[src/rtl/mac_sequencer.sv]
// Streams two vectors as read beats into a multiply-accumulate datapath and
// captures its dot-product result, tracking in-flight reads and protocol errors.
module mac_sequencer #(
  parameter int unsigned VECTOR_SIZE     = 8,
  parameter int unsigned DATA_WIDTH      = 32,
  parameter int unsigned LEN_WIDTH       = 16,
  parameter int unsigned ADDR_WIDTH      = 16,
  parameter int unsigned MAX_OUTSTANDING = 4
) (
  input  logic                              clkIn,
  input  logic                              rstIn,
  input  logic                              startIn,
  input  logic [LEN_WIDTH-1:0]              lengthIn,
  input  logic [ADDR_WIDTH-1:0]             addrAIn,
  input  logic [ADDR_WIDTH-1:0]             addrBIn,
  output logic                              busyOut,
  output logic                              doneOut,
  output logic [DATA_WIDTH-1:0]             resultOut,
  output logic                              rdReqOut,
  output logic [ADDR_WIDTH-1:0]             rdAddrAOut,
  output logic [ADDR_WIDTH-1:0]             rdAddrBOut,
  input  logic                              rdGntIn,
  input  logic                              rdValidIn,
  input  logic [VECTOR_SIZE*DATA_WIDTH-1:0] rdDataAIn,
  input  logic [VECTOR_SIZE*DATA_WIDTH-1:0] rdDataBIn,
  output logic [VECTOR_SIZE*DATA_WIDTH-1:0] macDataAOut,
  output logic [VECTOR_SIZE*DATA_WIDTH-1:0] macDataBOut,
  output logic [VECTOR_SIZE-1:0]            macValidOut,
  output logic                              macLastOut,
  input  logic [DATA_WIDTH-1:0]             macResultIn,
  input  logic                              macResultValidIn,
  output logic                              errorOut
);

  localparam int unsigned BUS_W = VECTOR_SIZE * DATA_WIDTH;
  localparam int unsigned OUT_W = $clog2(MAX_OUTSTANDING + 1);

  typedef enum logic [1:0] {IDLE, RUN, WAIT_RES, DONE} state_t;

  state_t                state, state_n;
  logic [LEN_WIDTH-1:0]  beats, beats_n, issued, issued_n, returned, returned_n;
  logic [OUT_W-1:0]      outstanding, outstanding_n;
  logic [ADDR_WIDTH-1:0] addr_a, addr_a_n, addr_b, addr_b_n;
  logic [VECTOR_SIZE-1:0] last_mask, last_mask_n;

  logic                   busy_n, done_n, rd_req_n, mac_last_n, error_n;
  logic [DATA_WIDTH-1:0]  result_n;
  logic [ADDR_WIDTH-1:0]  rd_addr_a_n, rd_addr_b_n;
  logic [BUS_W-1:0]       mac_data_a_n, mac_data_b_n;
  logic [VECTOR_SIZE-1:0] mac_valid_n;

  logic [LEN_WIDTH-1:0]   len_rem, beats_c;
  logic [VECTOR_SIZE-1:0] mask_c;
  logic                   accept, ret_ok;

  // Job geometry: beat count and the lane mask used on the final beat.
  always_comb begin
    len_rem = lengthIn % LEN_WIDTH'(VECTOR_SIZE);
    beats_c = (lengthIn / LEN_WIDTH'(VECTOR_SIZE)) + LEN_WIDTH'(len_rem != '0);
    mask_c  = '0;
    for (int unsigned i = 0; i < VECTOR_SIZE; i++) begin
      mask_c[i] = (len_rem == '0) || (LEN_WIDTH'(i) < len_rem);
    end
  end

  // Next-state and registered-output values.
  always_comb begin
    state_n      = state;
    beats_n      = beats;
    issued_n     = issued;
    returned_n   = returned;
    addr_a_n     = addr_a;
    addr_b_n     = addr_b;
    last_mask_n  = last_mask;
    result_n     = resultOut;
    error_n      = errorOut;
    mac_data_a_n = '0;
    mac_data_b_n = '0;
    mac_valid_n  = '0;
    mac_last_n   = 1'b0;

    accept = (state == RUN) && rdReqOut && rdGntIn;
    ret_ok = rdValidIn && (outstanding != '0);

    // Protocol violations are flagged and otherwise dropped.
    if (rdValidIn && !ret_ok) error_n = 1'b1;
    if (macResultValidIn && (state != WAIT_RES)) error_n = 1'b1;

    case (state)
      IDLE: begin
        if (startIn) begin
          addr_a_n    = addrAIn;
          addr_b_n    = addrBIn;
          beats_n     = beats_c;
          last_mask_n = mask_c;
          issued_n    = '0;
          returned_n  = '0;
          if (lengthIn == '0) begin
            result_n = '0;
            state_n  = DONE;
          end else begin
            state_n = RUN;
          end
        end
      end
      RUN: begin
        if (accept) issued_n = issued + LEN_WIDTH'(1);
        if (ret_ok) begin
          returned_n   = returned + LEN_WIDTH'(1);
          mac_data_a_n = rdDataAIn;
          mac_data_b_n = rdDataBIn;
          mac_last_n   = (returned_n == beats);
          mac_valid_n  = mac_last_n ? last_mask : '1;
          if (mac_last_n) state_n = WAIT_RES;
        end
      end
      WAIT_RES: begin
        if (macResultValidIn) begin
          result_n = macResultIn;
          state_n  = DONE;
        end
      end
      DONE: state_n = IDLE;
      default: state_n = IDLE;
    endcase

    outstanding_n = outstanding + OUT_W'(accept) - OUT_W'(ret_ok);

    busy_n      = (state_n != IDLE);
    done_n      = (state_n == DONE);
    rd_req_n    = (state_n == RUN) && (issued_n < beats_n) &&
                  (outstanding_n < OUT_W'(MAX_OUTSTANDING));
    rd_addr_a_n = rd_req_n ? addr_a_n + ADDR_WIDTH'(issued_n) : '0;
    rd_addr_b_n = rd_req_n ? addr_b_n + ADDR_WIDTH'(issued_n) : '0;
  end

  always_ff @(posedge clkIn or negedge rstIn) begin
    if (!rstIn) begin
      state       <= IDLE;
      beats       <= '0;
      issued      <= '0;
      returned    <= '0;
      outstanding <= '0;
      addr_a      <= '0;
      addr_b      <= '0;
      last_mask   <= '0;
      busyOut     <= 1'b0;
      doneOut     <= 1'b0;
      resultOut   <= '0;
      rdReqOut    <= 1'b0;
      rdAddrAOut  <= '0;
      rdAddrBOut  <= '0;
      macDataAOut <= '0;
      macDataBOut <= '0;
      macValidOut <= '0;
      macLastOut  <= 1'b0;
      errorOut    <= 1'b0;
    end else begin
      state       <= state_n;
      beats       <= beats_n;
      issued      <= issued_n;
      returned    <= returned_n;
      outstanding <= outstanding_n;
      addr_a      <= addr_a_n;
      addr_b      <= addr_b_n;
      last_mask   <= last_mask_n;
      busyOut     <= busy_n;
      doneOut     <= done_n;
      resultOut   <= result_n;
      rdReqOut    <= rd_req_n;
      rdAddrAOut  <= rd_addr_a_n;
      rdAddrBOut  <= rd_addr_b_n;
      macDataAOut <= mac_data_a_n;
      macDataBOut <= mac_data_b_n;
      macValidOut <= mac_valid_n;
      macLastOut  <= mac_last_n;
      errorOut    <= error_n;
    end
  end

endmodule

[config.mk]
export PLATFORM = ihp-sg13g2
export DESIGN_NAME = mac_sequencer
export DESIGN_NICKNAME = d
export VERILOG_FILES = /design/src/rtl/mac_sequencer.sv
export SDC_FILE = /design/constraint.sdc
export NUM_CORES = 1
export LEC_CHECK = 0
export ABC_AREA = 1
export BUFFER_PORTS_ARGS = -buffer_cell sg13g2_buf_1
export CAP_MARGIN = 30
export CORE_AREA = 20 20 382 385
export DETAILED_ROUTE_END_ITERATION = 10
export DIE_AREA = 0 0 402 405
export PLACE_DENSITY = 0.69
export SLEW_MARGIN = 10
export SYNTH_ARGS = -nofsm -noshare
export SYNTH_HDL_FRONTEND = slang
export SYNTH_SLANG_ARGS = --single-unit
[constraint.sdc]
create_clock -name clkIn -period 3.4 [get_ports clkIn]
set_input_delay 0.51 -clock clkIn [delete_from_list [all_inputs] [get_ports clkIn]]
set_output_delay 0.51 -clock clkIn [all_outputs]
set_load 0.05 [all_outputs]
==> flow_metrics.env, run 1 <==
export IMPL_first_iter_violations=1275
export IMPL_hpwl_mm=132
export IMPL_p_seq_frac=0.519
export IMPL_yosysUniqueCellTypes=34
export IMPL_design_area_um2=61100
export IMPL_crit_fanout=8
export IMPL_ff_latch_area_um2=33400
export IMPL_slowest_stage="dfrbpq_1"
export IMPL_area_growth_pct=31.5
export IMPL_synth_seq_area_share=0.720
export IMPL_clock_latency_ns=0.35
export IMPL_ios=1187
export IMPL_cts_tree="built"
export IMPL_path_common_cell="nor2_2"
export IMPL_port_buffers=1186
export IMPL_root_buffer="buf_16"
export IMPL_drive_gt1_frac=0.0506
export IMPL_netlist_area_um2=46400
export IMPL_path_clk_slew_ns=0.03
export IMPL_cts_sinks=682
export IMPL_drc=0
export IMPL_switching_power_w=0.00596
export IMPL_antenna_found_initial=2
export IMPL_power_frac_comb=0.180
export IMPL_via_per_inst=5.61
export IMPL_wl_mm=153
export IMPL_fin_crit_ns=3.06
export IMPL_cp_end_kind="register"
export IMPL_vdd_drop_max_mv=10.5
export IMPL_clockBufferDepth=3
export IMPL_postSynthAreaPerCell_um2=21.7
export IMPL_critPathLaunchType="register"
export IMPL_ys_warn_count=1
export IMPL_post_route_period_util=0.900
export IMPL_grt_max_degree=17
export IMPL_multi_input_comb_area_um2=11000
export IMPL_grt_overflow=0
export IMPL_slew_violations=0
export IMPL_wl_metal2_mm=80.2
export IMPL_tightest_slew_ns=0.378
export IMPL_drt_first_pass_iters=5
export IMPL_finClkSkew_ns=0.0128
export IMPL_fillers=7265
export IMPL_violations="fanout limit"
export IMPL_die_h_um=405
export IMPL_fanout_violations=1
export IMPL_fin_nets=4184
export IMPL_grt_pass1_vias=20100
export IMPL_critPathMaxStageDelay_ns=0.24
export IMPL_grt_pass1_wl_mm=202
export IMPL_relSlewSlack=0.849
export IMPL_ys_flop_type="dfrbpq_1"
export IMPL_drv_cap=0
export IMPL_cp_top_family="simple AND/OR/NAND/NOR gates"
export IMPL_path_buf_inv=7
export IMPL_hold_viol=0
export IMPL_die_w_um=402
export IMPL_htree_levels=4
export IMPL_synth_area_top_cells="dfrbpq_1, nor2b_1, nand2_1"
export IMPL_synth_seq_cells=682
export IMPL_synth_top_area_frac=0.720
export IMPL_initial_utilization=0.358
export IMPL_utilization=0.470
export IMPL_arrival_ns=3.28
export IMPL_status="complete, but fails checks"
export IMPL_wl_per_cell_um=42.6
export IMPL_min_path_type="reg2reg"
export IMPL_p_total_w=0.0242
export IMPL_core_area_um2=130000
export IMPL_powerDensity_nw_per_um2=396
export IMPL_dr_total_vias=20200
export IMPL_cp_cell_sequence="nand3_1, nor2_2, nand3_1, nor3_2, nand2_2, nor2_2, nand2_2, nor2_2, and2_1, inv_1, nor2_2, nand2_1, xor2_1, xnor2_1, nand3_1, buf_4, inv_2, o21ai_1, nand2_1, inv_2, buf_1, buf_1, buf_1, o21ai_1"
export IMPL_power_leakage_nw=4730
export IMPL_cts_buffers=103
export IMPL_route_metal4_wl_mm=3.00
export IMPL_synth_top_cell_by_area="dfrbpq_1"
export IMPL_placed_area_um2=55800
export IMPL_wl_metal3_mm=69.8
export IMPL_postSynthNetCount=2739
export IMPL_tap_cells=0
export IMPL_gp_congestion=0.584
export IMPL_p_sw_frac=0.246
export IMPL_required_ns=3.62
export IMPL_postCtsHoldBufs=0
export IMPL_finalSetupViolCount=0
export IMPL_critPathKind="reg2reg"
export IMPL_grtUsageTotal=0.117
export IMPL_pwr_share_clk=0.302
export IMPL_fmax_mhz=327
export IMPL_rows=95
export IMPL_final_antenna_net_count=0
export IMPL_setup_tns_ns=0
export IMPL_die_area_um2=163000
export IMPL_power_internal_w=0.0182
export IMPL_syn_inst=2141
==> path summary, 6_finish.rpt <==
path	endpoint	depth (start not counted)	from	slack, ns
setup / recovery	resultOut[5]	24	returned[0]	0.34
hold / removal	outstanding[0]	1	outstanding[0]	0.28
setup reg to reg	resultOut[5]	24	returned[0]	0.34
hold reg to reg	outstanding[0]	1	outstanding[0]	0.28
max in group asynchronous	macDataAOut[21]	6	rstIn	1.85
min in group asynchronous	resultOut[23]	1	rstIn	0.46
==> layout make-up <==
type                            instances  share of cell area
Inverter                              178              0.0163
Clock buffer                          114              0.0847
Multi-Input combinational cell       1194               0.181
Sequential cell                       682               0.547
Antenna cell                            1           0.0000892
Timing Repair Buffer                 1427               0.171
==> power groups by stage <==
| stage | logic [W] | clock network, W | registers (W) |
|---|---|---|---|
| 2_1_floorplan | 0.00138 | 0 | 0.0141 |
| 3_3_place_gp | 0.00432 | 0 | 0.0126 |
| 5_1_grt | 0.00464 | 0.00760 | 0.0126 |
| 3_5_place_dp | 0.00434 | 0 | 0.0126 |
| 6_report | 0.00434 | 0.00729 | 0.0125 |
| 4_1_cts | 0.00436 | 0.00732 | 0.0125 |
==> layer usage <==
layer / GRT usage / vias up / share of wire
Metal5: 0 / - / 0.00044
Metal3: 0.191 / 427 / 0.46
Metal1: - / 10100 / -
Metal2: 0.286 / 9604 / 0.52
Metal4: 0 / 10 / 0.020
==> state kept, by name (all words and copies together) (netlist names), 3 cells and up <==
| signal | flops |
|---|---|
| macValidOut | 8 |
| last_mask | 8 |
| outstanding | 3 |
| addr_a | 16 |
| macDataAOut | 256 |
| beats | 16 |
| rdAddrBOut | 16 |
| returned | 16 |
| resultOut | 32 |
| rdAddrAOut | 16 |
| macDataBOut | 256 |
| addr_b | 16 |
| issued | 16 |
==> repair_timing <==
action | 4_1_cts | 5_1_grt
endpoints found under the setup margin | 0 | 2
setup buffers | 0 | 4
resized for setup | 0 | 0
==> cells by family after synthesis <==
| group | Yosys count | synth area share |
|---|---|---|
| buf+inv | 265 | 0.0422 |
| flops | 682 | 0.720 |
| xor+xnor | 48 | 0.0150 |
| simple gates | 978 | 0.185 |
| mux | 22 | 0.00860 |
| compound gates | 146 | 0.0294 |
==> synthesized netlist by cell type, types with 3 or more instances <==
cell	count
a21oi_1	42
a21o_1	4
nor2_1	80
nor3_1	5
buf_16	6
a22oi_1	9
nand2_2	10
nand4_1	8
nor2_2	28
buf_8	5
xor2_1	18
o21ai_1	89
nor2b_1	527
buf_4	3
nand3_1	77
xnor2_1	30
nand3b_1	3
nor4_1	4
mux2_1	22
nand2b_1	57
nand2_1	167
dfrbpq_1	682
nor3_2	7
inv_1	173
inv_2	3
buf_1	71
==> metrics by stage <==
step | hold slack [ns] | worst slack (ns) | std cells
CTS | 0.173 | 0.347 | 3591
global route | 0.169 | -0.00580 | 3596
global placement | 0.270 | 0.226 | 3477
floorplan | 0.260 | 0.780 | 2141
detailed placement | 0.272 | 0.173 | 3477
finish | 0.275 | 0.339 | 3596
==> cells in the final DEF (no fill, tap or decap) <==
| cell | Yosys | final |
|---|---|---|
| or2_1 | 1 | 1 |
| nand2b_2 | 1 | 1 |
| nor2b_1 | 527 | 527 |
| inv_1 | 173 | 173 |
| a21oi_1 | 42 | 42 |
| a21oi_2 | 2 | 2 |
| nor2_2 | 28 | 28 |
| nand2_2 | 10 | 10 |
| xnor2_1 | 30 | 30 |
| nand4_1 | 8 | 8 |
| nand3_1 | 77 | 77 |
| inv_2 | 3 | 3 |
| nand2b_1 | 57 | 57 |
| buf_2 | 2 | 9 |
| and2_1 | 2 | 2 |
| inv_4 | 1 | 1 |
| buf_1 | 71 | 1413 |
| nand3b_1 | 3 | 3 |
| nor3_2 | 7 | 7 |
| o21ai_1 | 89 | 89 |
| mux2_1 | 22 | 22 |
| nor2_1 | 80 | 80 |
| buf_8 | 5 | 2 |
| nor2b_2 | 1 | 1 |
| inv_8 | 1 | 1 |
| antennanp | 0 | 1 |
| dfrbpq_1 | 682 | 682 |
| nor3_1 | 5 | 5 |
| nor4_1 | 4 | 4 |
| buf_16 | 6 | 114 |
| xor2_1 | 18 | 18 |
| a21o_1 | 4 | 4 |
| nand2_1 | 167 | 167 |
| buf_4 | 3 | 3 |
| a22oi_1 | 9 | 9 |
Note: power is estimated with default switching activity, not from simulation.
==> run 2, diff against run 1 <==
--- a/config.mk
+++ b/config.mk
@@ -11,6 +11,7 @@
 export CORE_AREA = 20 20 382 385
 export DETAILED_ROUTE_END_ITERATION = 10
 export DIE_AREA = 0 0 402 405
+export GPL_TIMING_DRIVEN = 0
 export PLACE_DENSITY = 0.69
 export SLEW_MARGIN = 10
 export SYNTH_ARGS = -nofsm -noshare
==> flow_metrics.env, run 2 (same netlist as run 1, synthesis figures left out) <==
export IMPL_clock_latency_ns=0.35
export IMPL_pwr_share_clk=0.299
export IMPL_die_h_um=405
export IMPL_cp_top_family="simple AND/OR/NAND/NOR gates"
export IMPL_layout_commonest_cell="buf_1"
export IMPL_setup_ws_ns=0.236
export IMPL_multi_input_comb_area_um2=11100
export IMPL_fillers=7292
export IMPL_wl_mm=161
export IMPL_critPathLaunchType="register"
export IMPL_relSlewSlack=0.723
export IMPL_slew_violations=0
export IMPL_first_iter_violations=1284
export IMPL_wl_metal3_mm=73.6
export IMPL_fmax_mhz=316
export IMPL_htree_levels=4
export IMPL_dpl_worst_slack_ns=-0.728
export IMPL_drc=0
export IMPL_finalSetupViolCount=0
export IMPL_grt_pass1_wl_mm=208
export IMPL_critPathMaxStageDelay_ns=0.19
export IMPL_die_w_um=402
export IMPL_fin_crit_ns=3.16
export IMPL_port_buffers=1186
export IMPL_reg_top3="macDataAOut: 256 flops, macDataBOut: 256 flops, resultOut: 32 flops"
export IMPL_arrival_ns=3.36
export IMPL_hpwl_mm=138
export IMPL_violations="fanout limit"
export IMPL_cts_sinks=682
export IMPL_grt_overflow=0
export IMPL_min_path_type="reg2reg"
export IMPL_core_area_um2=130000
export IMPL_path_buf_inv=8
export IMPL_rsz0062_at_grt="yes"
export IMPL_grtUsageTotal=0.122
export IMPL_power_leakage_nw=4680
export IMPL_drv_cap=0
export IMPL_dr_total_vias=20800
export IMPL_final_antenna_net_count=0
export IMPL_rows=95
export IMPL_hold_viol=0
export IMPL_fin_nets=4249
export IMPL_drive_gt1_frac=0.0541
export IMPL_ios=1187
export IMPL_area_growth_pct=33.3
export IMPL_cts_tree="built"
export IMPL_design_area_um2=61900
export IMPL_tap_cells=0
export IMPL_status="complete, but fails checks"
export IMPL_route_metal4_wl_mm=5.28
export IMPL_layout_common_cells="buf_1, dfrbpq_1, nor2b_1"
export IMPL_via_per_inst=5.69
export IMPL_switching_power_w=0.00609
export IMPL_post_route_period_util=0.931
export IMPL_vdd_drop_max_mv=7.63
export IMPL_powerDensity_nw_per_um2=395
export IMPL_fanout_violations=1
export IMPL_cp_end_kind="register"
export IMPL_wl_metal2_mm=81.6
export IMPL_power_internal_w=0.0184
export IMPL_cts_buffers=103
export IMPL_drt_first_pass_iters=5
export IMPL_setup_tns_ns=0
export IMPL_grt_pass1_vias=20200
export IMPL_root_buffer="buf_16"
export IMPL_p_sw_frac=0.249
export IMPL_antenna_found_initial=20
export IMPL_critPathKind="reg2reg"
export IMPL_ff_latch_area_um2=33400
export IMPL_grt_max_degree=17
export IMPL_wl_per_cell_um=43.9
export IMPL_clockBufferDepth=3
export IMPL_tightest_slew_ns=0.695
export IMPL_die_area_um2=163000
export IMPL_path_clk_slew_ns=0.03
export IMPL_initial_utilization=0.358
export IMPL_p_seq_frac=0.511
export IMPL_gp_congestion=0.572
export IMPL_utilization=0.477
export IMPL_slowest_stage="dfrbpq_1"
export IMPL_placed_area_um2=56500
export IMPL_crit_fanout=8
export IMPL_finClkSkew_ns=0.0147
export IMPL_required_ns=3.59
export IMPL_postCtsHoldBufs=0
export IMPL_power_frac_comb=0.189
[run 2: changes by cell type in the layout (fill, tap and decap cells not counted), sizes merged]
cell       previous run  this run
antennanp             1         5
buf                1541      1606
[run 2: cell type report]
class	count	area share
multi-input combinational	1194	0.179
antenna	5	0.000440
inverter	178	0.0160
sequential	682	0.540
buffer	87	0.0157
clock buffer	114	0.0836
timing repair buffer	1405	0.165
[run 2: metrics by stage]
step | total power, W | cells | hold WS (ns)
CTS | 0.0245 | 3642 | 0.172
global route | 0.0251 | 3663 | 0.152
floorplan | 0.0155 | 2141 | 0.260
global placement | 0.0177 | 3327 | 0.272
finish | 0.0245 | 3665 | 0.287
detailed placement | 0.0172 | 3528 | 0.278
[run 2: path summary, 6_finish.rpt]
kind	from	end	slack, ns	depth (start not counted)
max	returned[0]	resultOut[8]	0.24	26
min	last_mask[0]	last_mask[0]	0.29	2
max reg2reg	returned[0]	resultOut[8]	0.24	26
min reg2reg	last_mask[0]	last_mask[0]	0.29	2
max in group asynchronous	rstIn	resultOut[12]	1.26	7
min in group asynchronous	rstIn	rdAddrBOut[1]	0.83	2
[run 2: metal layers]
| layer | vias to the layer above | part of all wire | GRT usage |
|---|---|---|---|
| Metal5 | - | 0.0014 | 0 |
| Metal4 | 30 | 0.033 | 0.00326 |
| Metal3 | 647 | 0.46 | 0.201 |
| Metal2 | 9886 | 0.51 | 0.293 |
| Metal1 | 10300 | - | - |
[run 2: worst register-to-register path, delay by kind of cell (launching register included)]
kind            cells  stage delay (ns)
simple gates       14             1.54
buf+inv             8             0.76
xor+xnor            2             0.26
compound gates      2             0.26
flops               1             0.19
[run 2: what timing repair did]
action / 4_1_cts / 5_1_grt
gates resized for setup: 11 / 7
pin swaps: 0 / 6
setup buffers: 0 / 18
setup endpoints to repair: 54 / 45
cloned: 0 / 0
[run 2: power groups by stage]
stage               Combinational [W]  Sequential (W)  Clock (W)
floorplan                     0.00138          0.0141          0
global placement              0.00445          0.0132          0
detailed placement            0.00461          0.0126          0
CTS                           0.00465          0.0125    0.00733
global route                  0.00495          0.0126    0.00763
finish                        0.00463          0.0125    0.00732
==> run 3, diff against run 2 <==
--- a/config.mk
+++ b/config.mk
@@ -12,7 +12,7 @@
 export DETAILED_ROUTE_END_ITERATION = 10
 export DIE_AREA = 0 0 402 405
 export GPL_TIMING_DRIVEN = 0
-export PLACE_DENSITY = 0.69
+export PLACE_DENSITY = 0.75
 export SLEW_MARGIN = 10
 export SYNTH_ARGS = -nofsm -noshare
 export SYNTH_HDL_FRONTEND = slang
==> constraint.sdc (replaced) <==
create_clock -name clkIn -period 3.4 [get_ports clkIn]
set_input_delay 0.51 -clock clkIn [delete_from_list [all_inputs] [get_ports clkIn]]
set_output_delay 0.51 -clock clkIn [all_outputs]
set_load 0.01 [all_outputs]
==> flow_metrics.env, run 3 (same netlist as run 1, synthesis figures left out) <==
export IMPL_status="complete, but fails checks"
export IMPL_violations="fanout limit"
export IMPL_root_buffer="buf_16"
export IMPL_antenna_found_initial=32
export IMPL_grt_pass1_wl_mm=216
export IMPL_instances_no_fill=3667
export IMPL_relSlewSlack=0.753
export IMPL_hpwl_mm=142
export IMPL_die_area_um2=163000
export IMPL_reg_top3="macDataAOut: 256 flops, macDataBOut: 256 flops, resultOut: 32 flops"
export IMPL_wl_per_cell_um=45.5
export IMPL_grt_overflow=0
export IMPL_finClkSkew_ns=0.00793
export IMPL_clock_latency_ns=0.34
export IMPL_gp_congestion=0.618
export IMPL_design_area_um2=61900
export IMPL_fmax_mhz=318
export IMPL_min_path_type="reg2reg"
export IMPL_first_iter_violations=1546
export IMPL_ios=1187
export IMPL_placed_cells=3530
export IMPL_die_h_um=405
export IMPL_slowest_stage="o21ai_1"
export IMPL_placed_area_um2=56500
export IMPL_fin_crit_ns=3.14
export IMPL_wl_mm=167
export IMPL_crit_fanout=8
export IMPL_critPathKind="reg2reg"
export IMPL_drv_cap=0
export IMPL_cp_top_family="simple AND/OR/NAND/NOR gates"
export IMPL_power_leakage_nw=4700
export IMPL_drive_gt1_frac=0.0539
export IMPL_die_w_um=402
export IMPL_vdd_drop_max_mv=4.17
export IMPL_tightest_slew_ns=0.619
export IMPL_layout_common_cells="buf_1, dfrbpq_1, nor2b_1"
export IMPL_cts_buffers=103
export IMPL_layout_commonest_cell="buf_1"
export IMPL_fanout_violations=1
export IMPL_p_total_w=0.0232
export IMPL_finalSetupViolCount=0
export IMPL_fin_nets=4247
export IMPL_core_area_um2=130000
export IMPL_port_buffers=1186
export IMPL_clockBufferDepth=3
export IMPL_ff_latch_area_um2=33400
export IMPL_required_ns=3.61
export IMPL_grt_max_degree=17
export IMPL_setup_ws_ns=0.259
export IMPL_fillers=7180
export IMPL_grt_pass1_vias=20900
export IMPL_arrival_ns=3.35
export IMPL_cts_sinks=682
export IMPL_htree_levels=4
export IMPL_via_per_inst=5.82
export IMPL_path_buf_inv=8
export IMPL_cp_end_kind="register"
export IMPL_multi_input_comb_area_um2=11100
export IMPL_setup_tns_ns=0
export IMPL_rows=95
export IMPL_dpl_worst_slack_ns=-0.619
export IMPL_post_route_period_util=0.924
export IMPL_hold_viol=0
export IMPL_drt_first_pass_iters=5
export IMPL_path_clk_slew_ns=0.03
export IMPL_area_growth_pct=33.3
export IMPL_grtUsageTotal=0.127
export IMPL_final_antenna_net_count=0
export IMPL_critPathMaxStageDelay_ns=0.22
export IMPL_cts_tree="built"
export IMPL_slew_violations=0
export IMPL_powerDensity_nw_per_um2=375
export IMPL_dr_total_vias=21300
export IMPL_postCtsHoldBufs=0
export IMPL_critPathLaunchType="register"
export IMPL_tap_cells=0
export IMPL_drc=0
export IMPL_initial_utilization=0.358
## run 3: cell count changes in the layout (fill, tap and decap cells not counted)
cell / delta
antennanp: +4
buf_1: -1
buf_4: -1
## run 3: report_power, final
part,switching (W),internal (W)
Clock,0.00249,0.00486
Combinational,0.00210,0.00121
Sequential,0.000223,0.0123
## run 3: per-layer routing
metal	wire length (um)	GRT usage	up-vias	part of all wire
Metal5	578	0	-	0.0035
Metal4	9360	0.0157	60	0.056
Metal3	76000	0.209	808	0.46
Metal2	80800	0.294	10200	0.48
Metal1	-	-	10300	-
## run 3: final cells by class
class	instances	area share
sequential	682	0.540
inverter	178	0.0160
timing repair buffer	1403	0.165
clock buffer	114	0.0836
buffer	87	0.0156
multi-input combinational	1194	0.179
antenna	9	0.000792
## run 3: worst paths after layout
check,start,endpoint,slack (ns),cells past startpoint
worst min-delay path,outstanding[0],outstanding[0],0.28,1
worst min register to register,outstanding[0],outstanding[0],0.28,1
min in group asynchronous,rstIn,macValidOut[6],0.79,3
max in group asynchronous,rstIn,macDataBOut[174],1.54,7
worst max register to register,returned[0],resultOut[20],0.26,26
worst max-delay path,returned[0],resultOut[20],0.26,26
## run 3: worst reg2reg max path, stage by stage, from the launching register on
cell	delay, ns
dfrbpq_1	0.18
buf_8	0.08
nand3_1	0.11
nor2_2	0.11
nand3_1	0.18
nor3_2	0.16
nand2_2	0.10
nor2_2	0.09
nand2_2	0.07
nor2_2	0.07
and2_1	0.09
inv_1	0.05
nor2_2	0.08
nand2_1	0.07
xor2_1	0.18
xnor2_1	0.11
nand3_1	0.12
inv_2	0.05
o21ai_1	0.22
nand2_2	0.12
inv_2	0.06
buf_8	0.07
buf_4	0.16
buf_16	0.11
buf_1	0.17
nand3_1	0.13
o21ai_1	0.06
## run 3: repair_timing
action / in CTS / in global routing
setup buffers: 0 / 14
endpoints found under the setup margin: 42 / 46
gates resized for setup: 6 / 10
hold endpoints to repair: 0 / 0
pin swaps: 1 / 7
## run 3: stage by stage
stage                     hold WS (ns)   util
final                            0.282  0.477
after global routing             0.187  0.477
after CTS                        0.196  0.475
after detailed placement         0.281  0.435
after global placement           0.270  0.424
after floorplan                  0.260      -
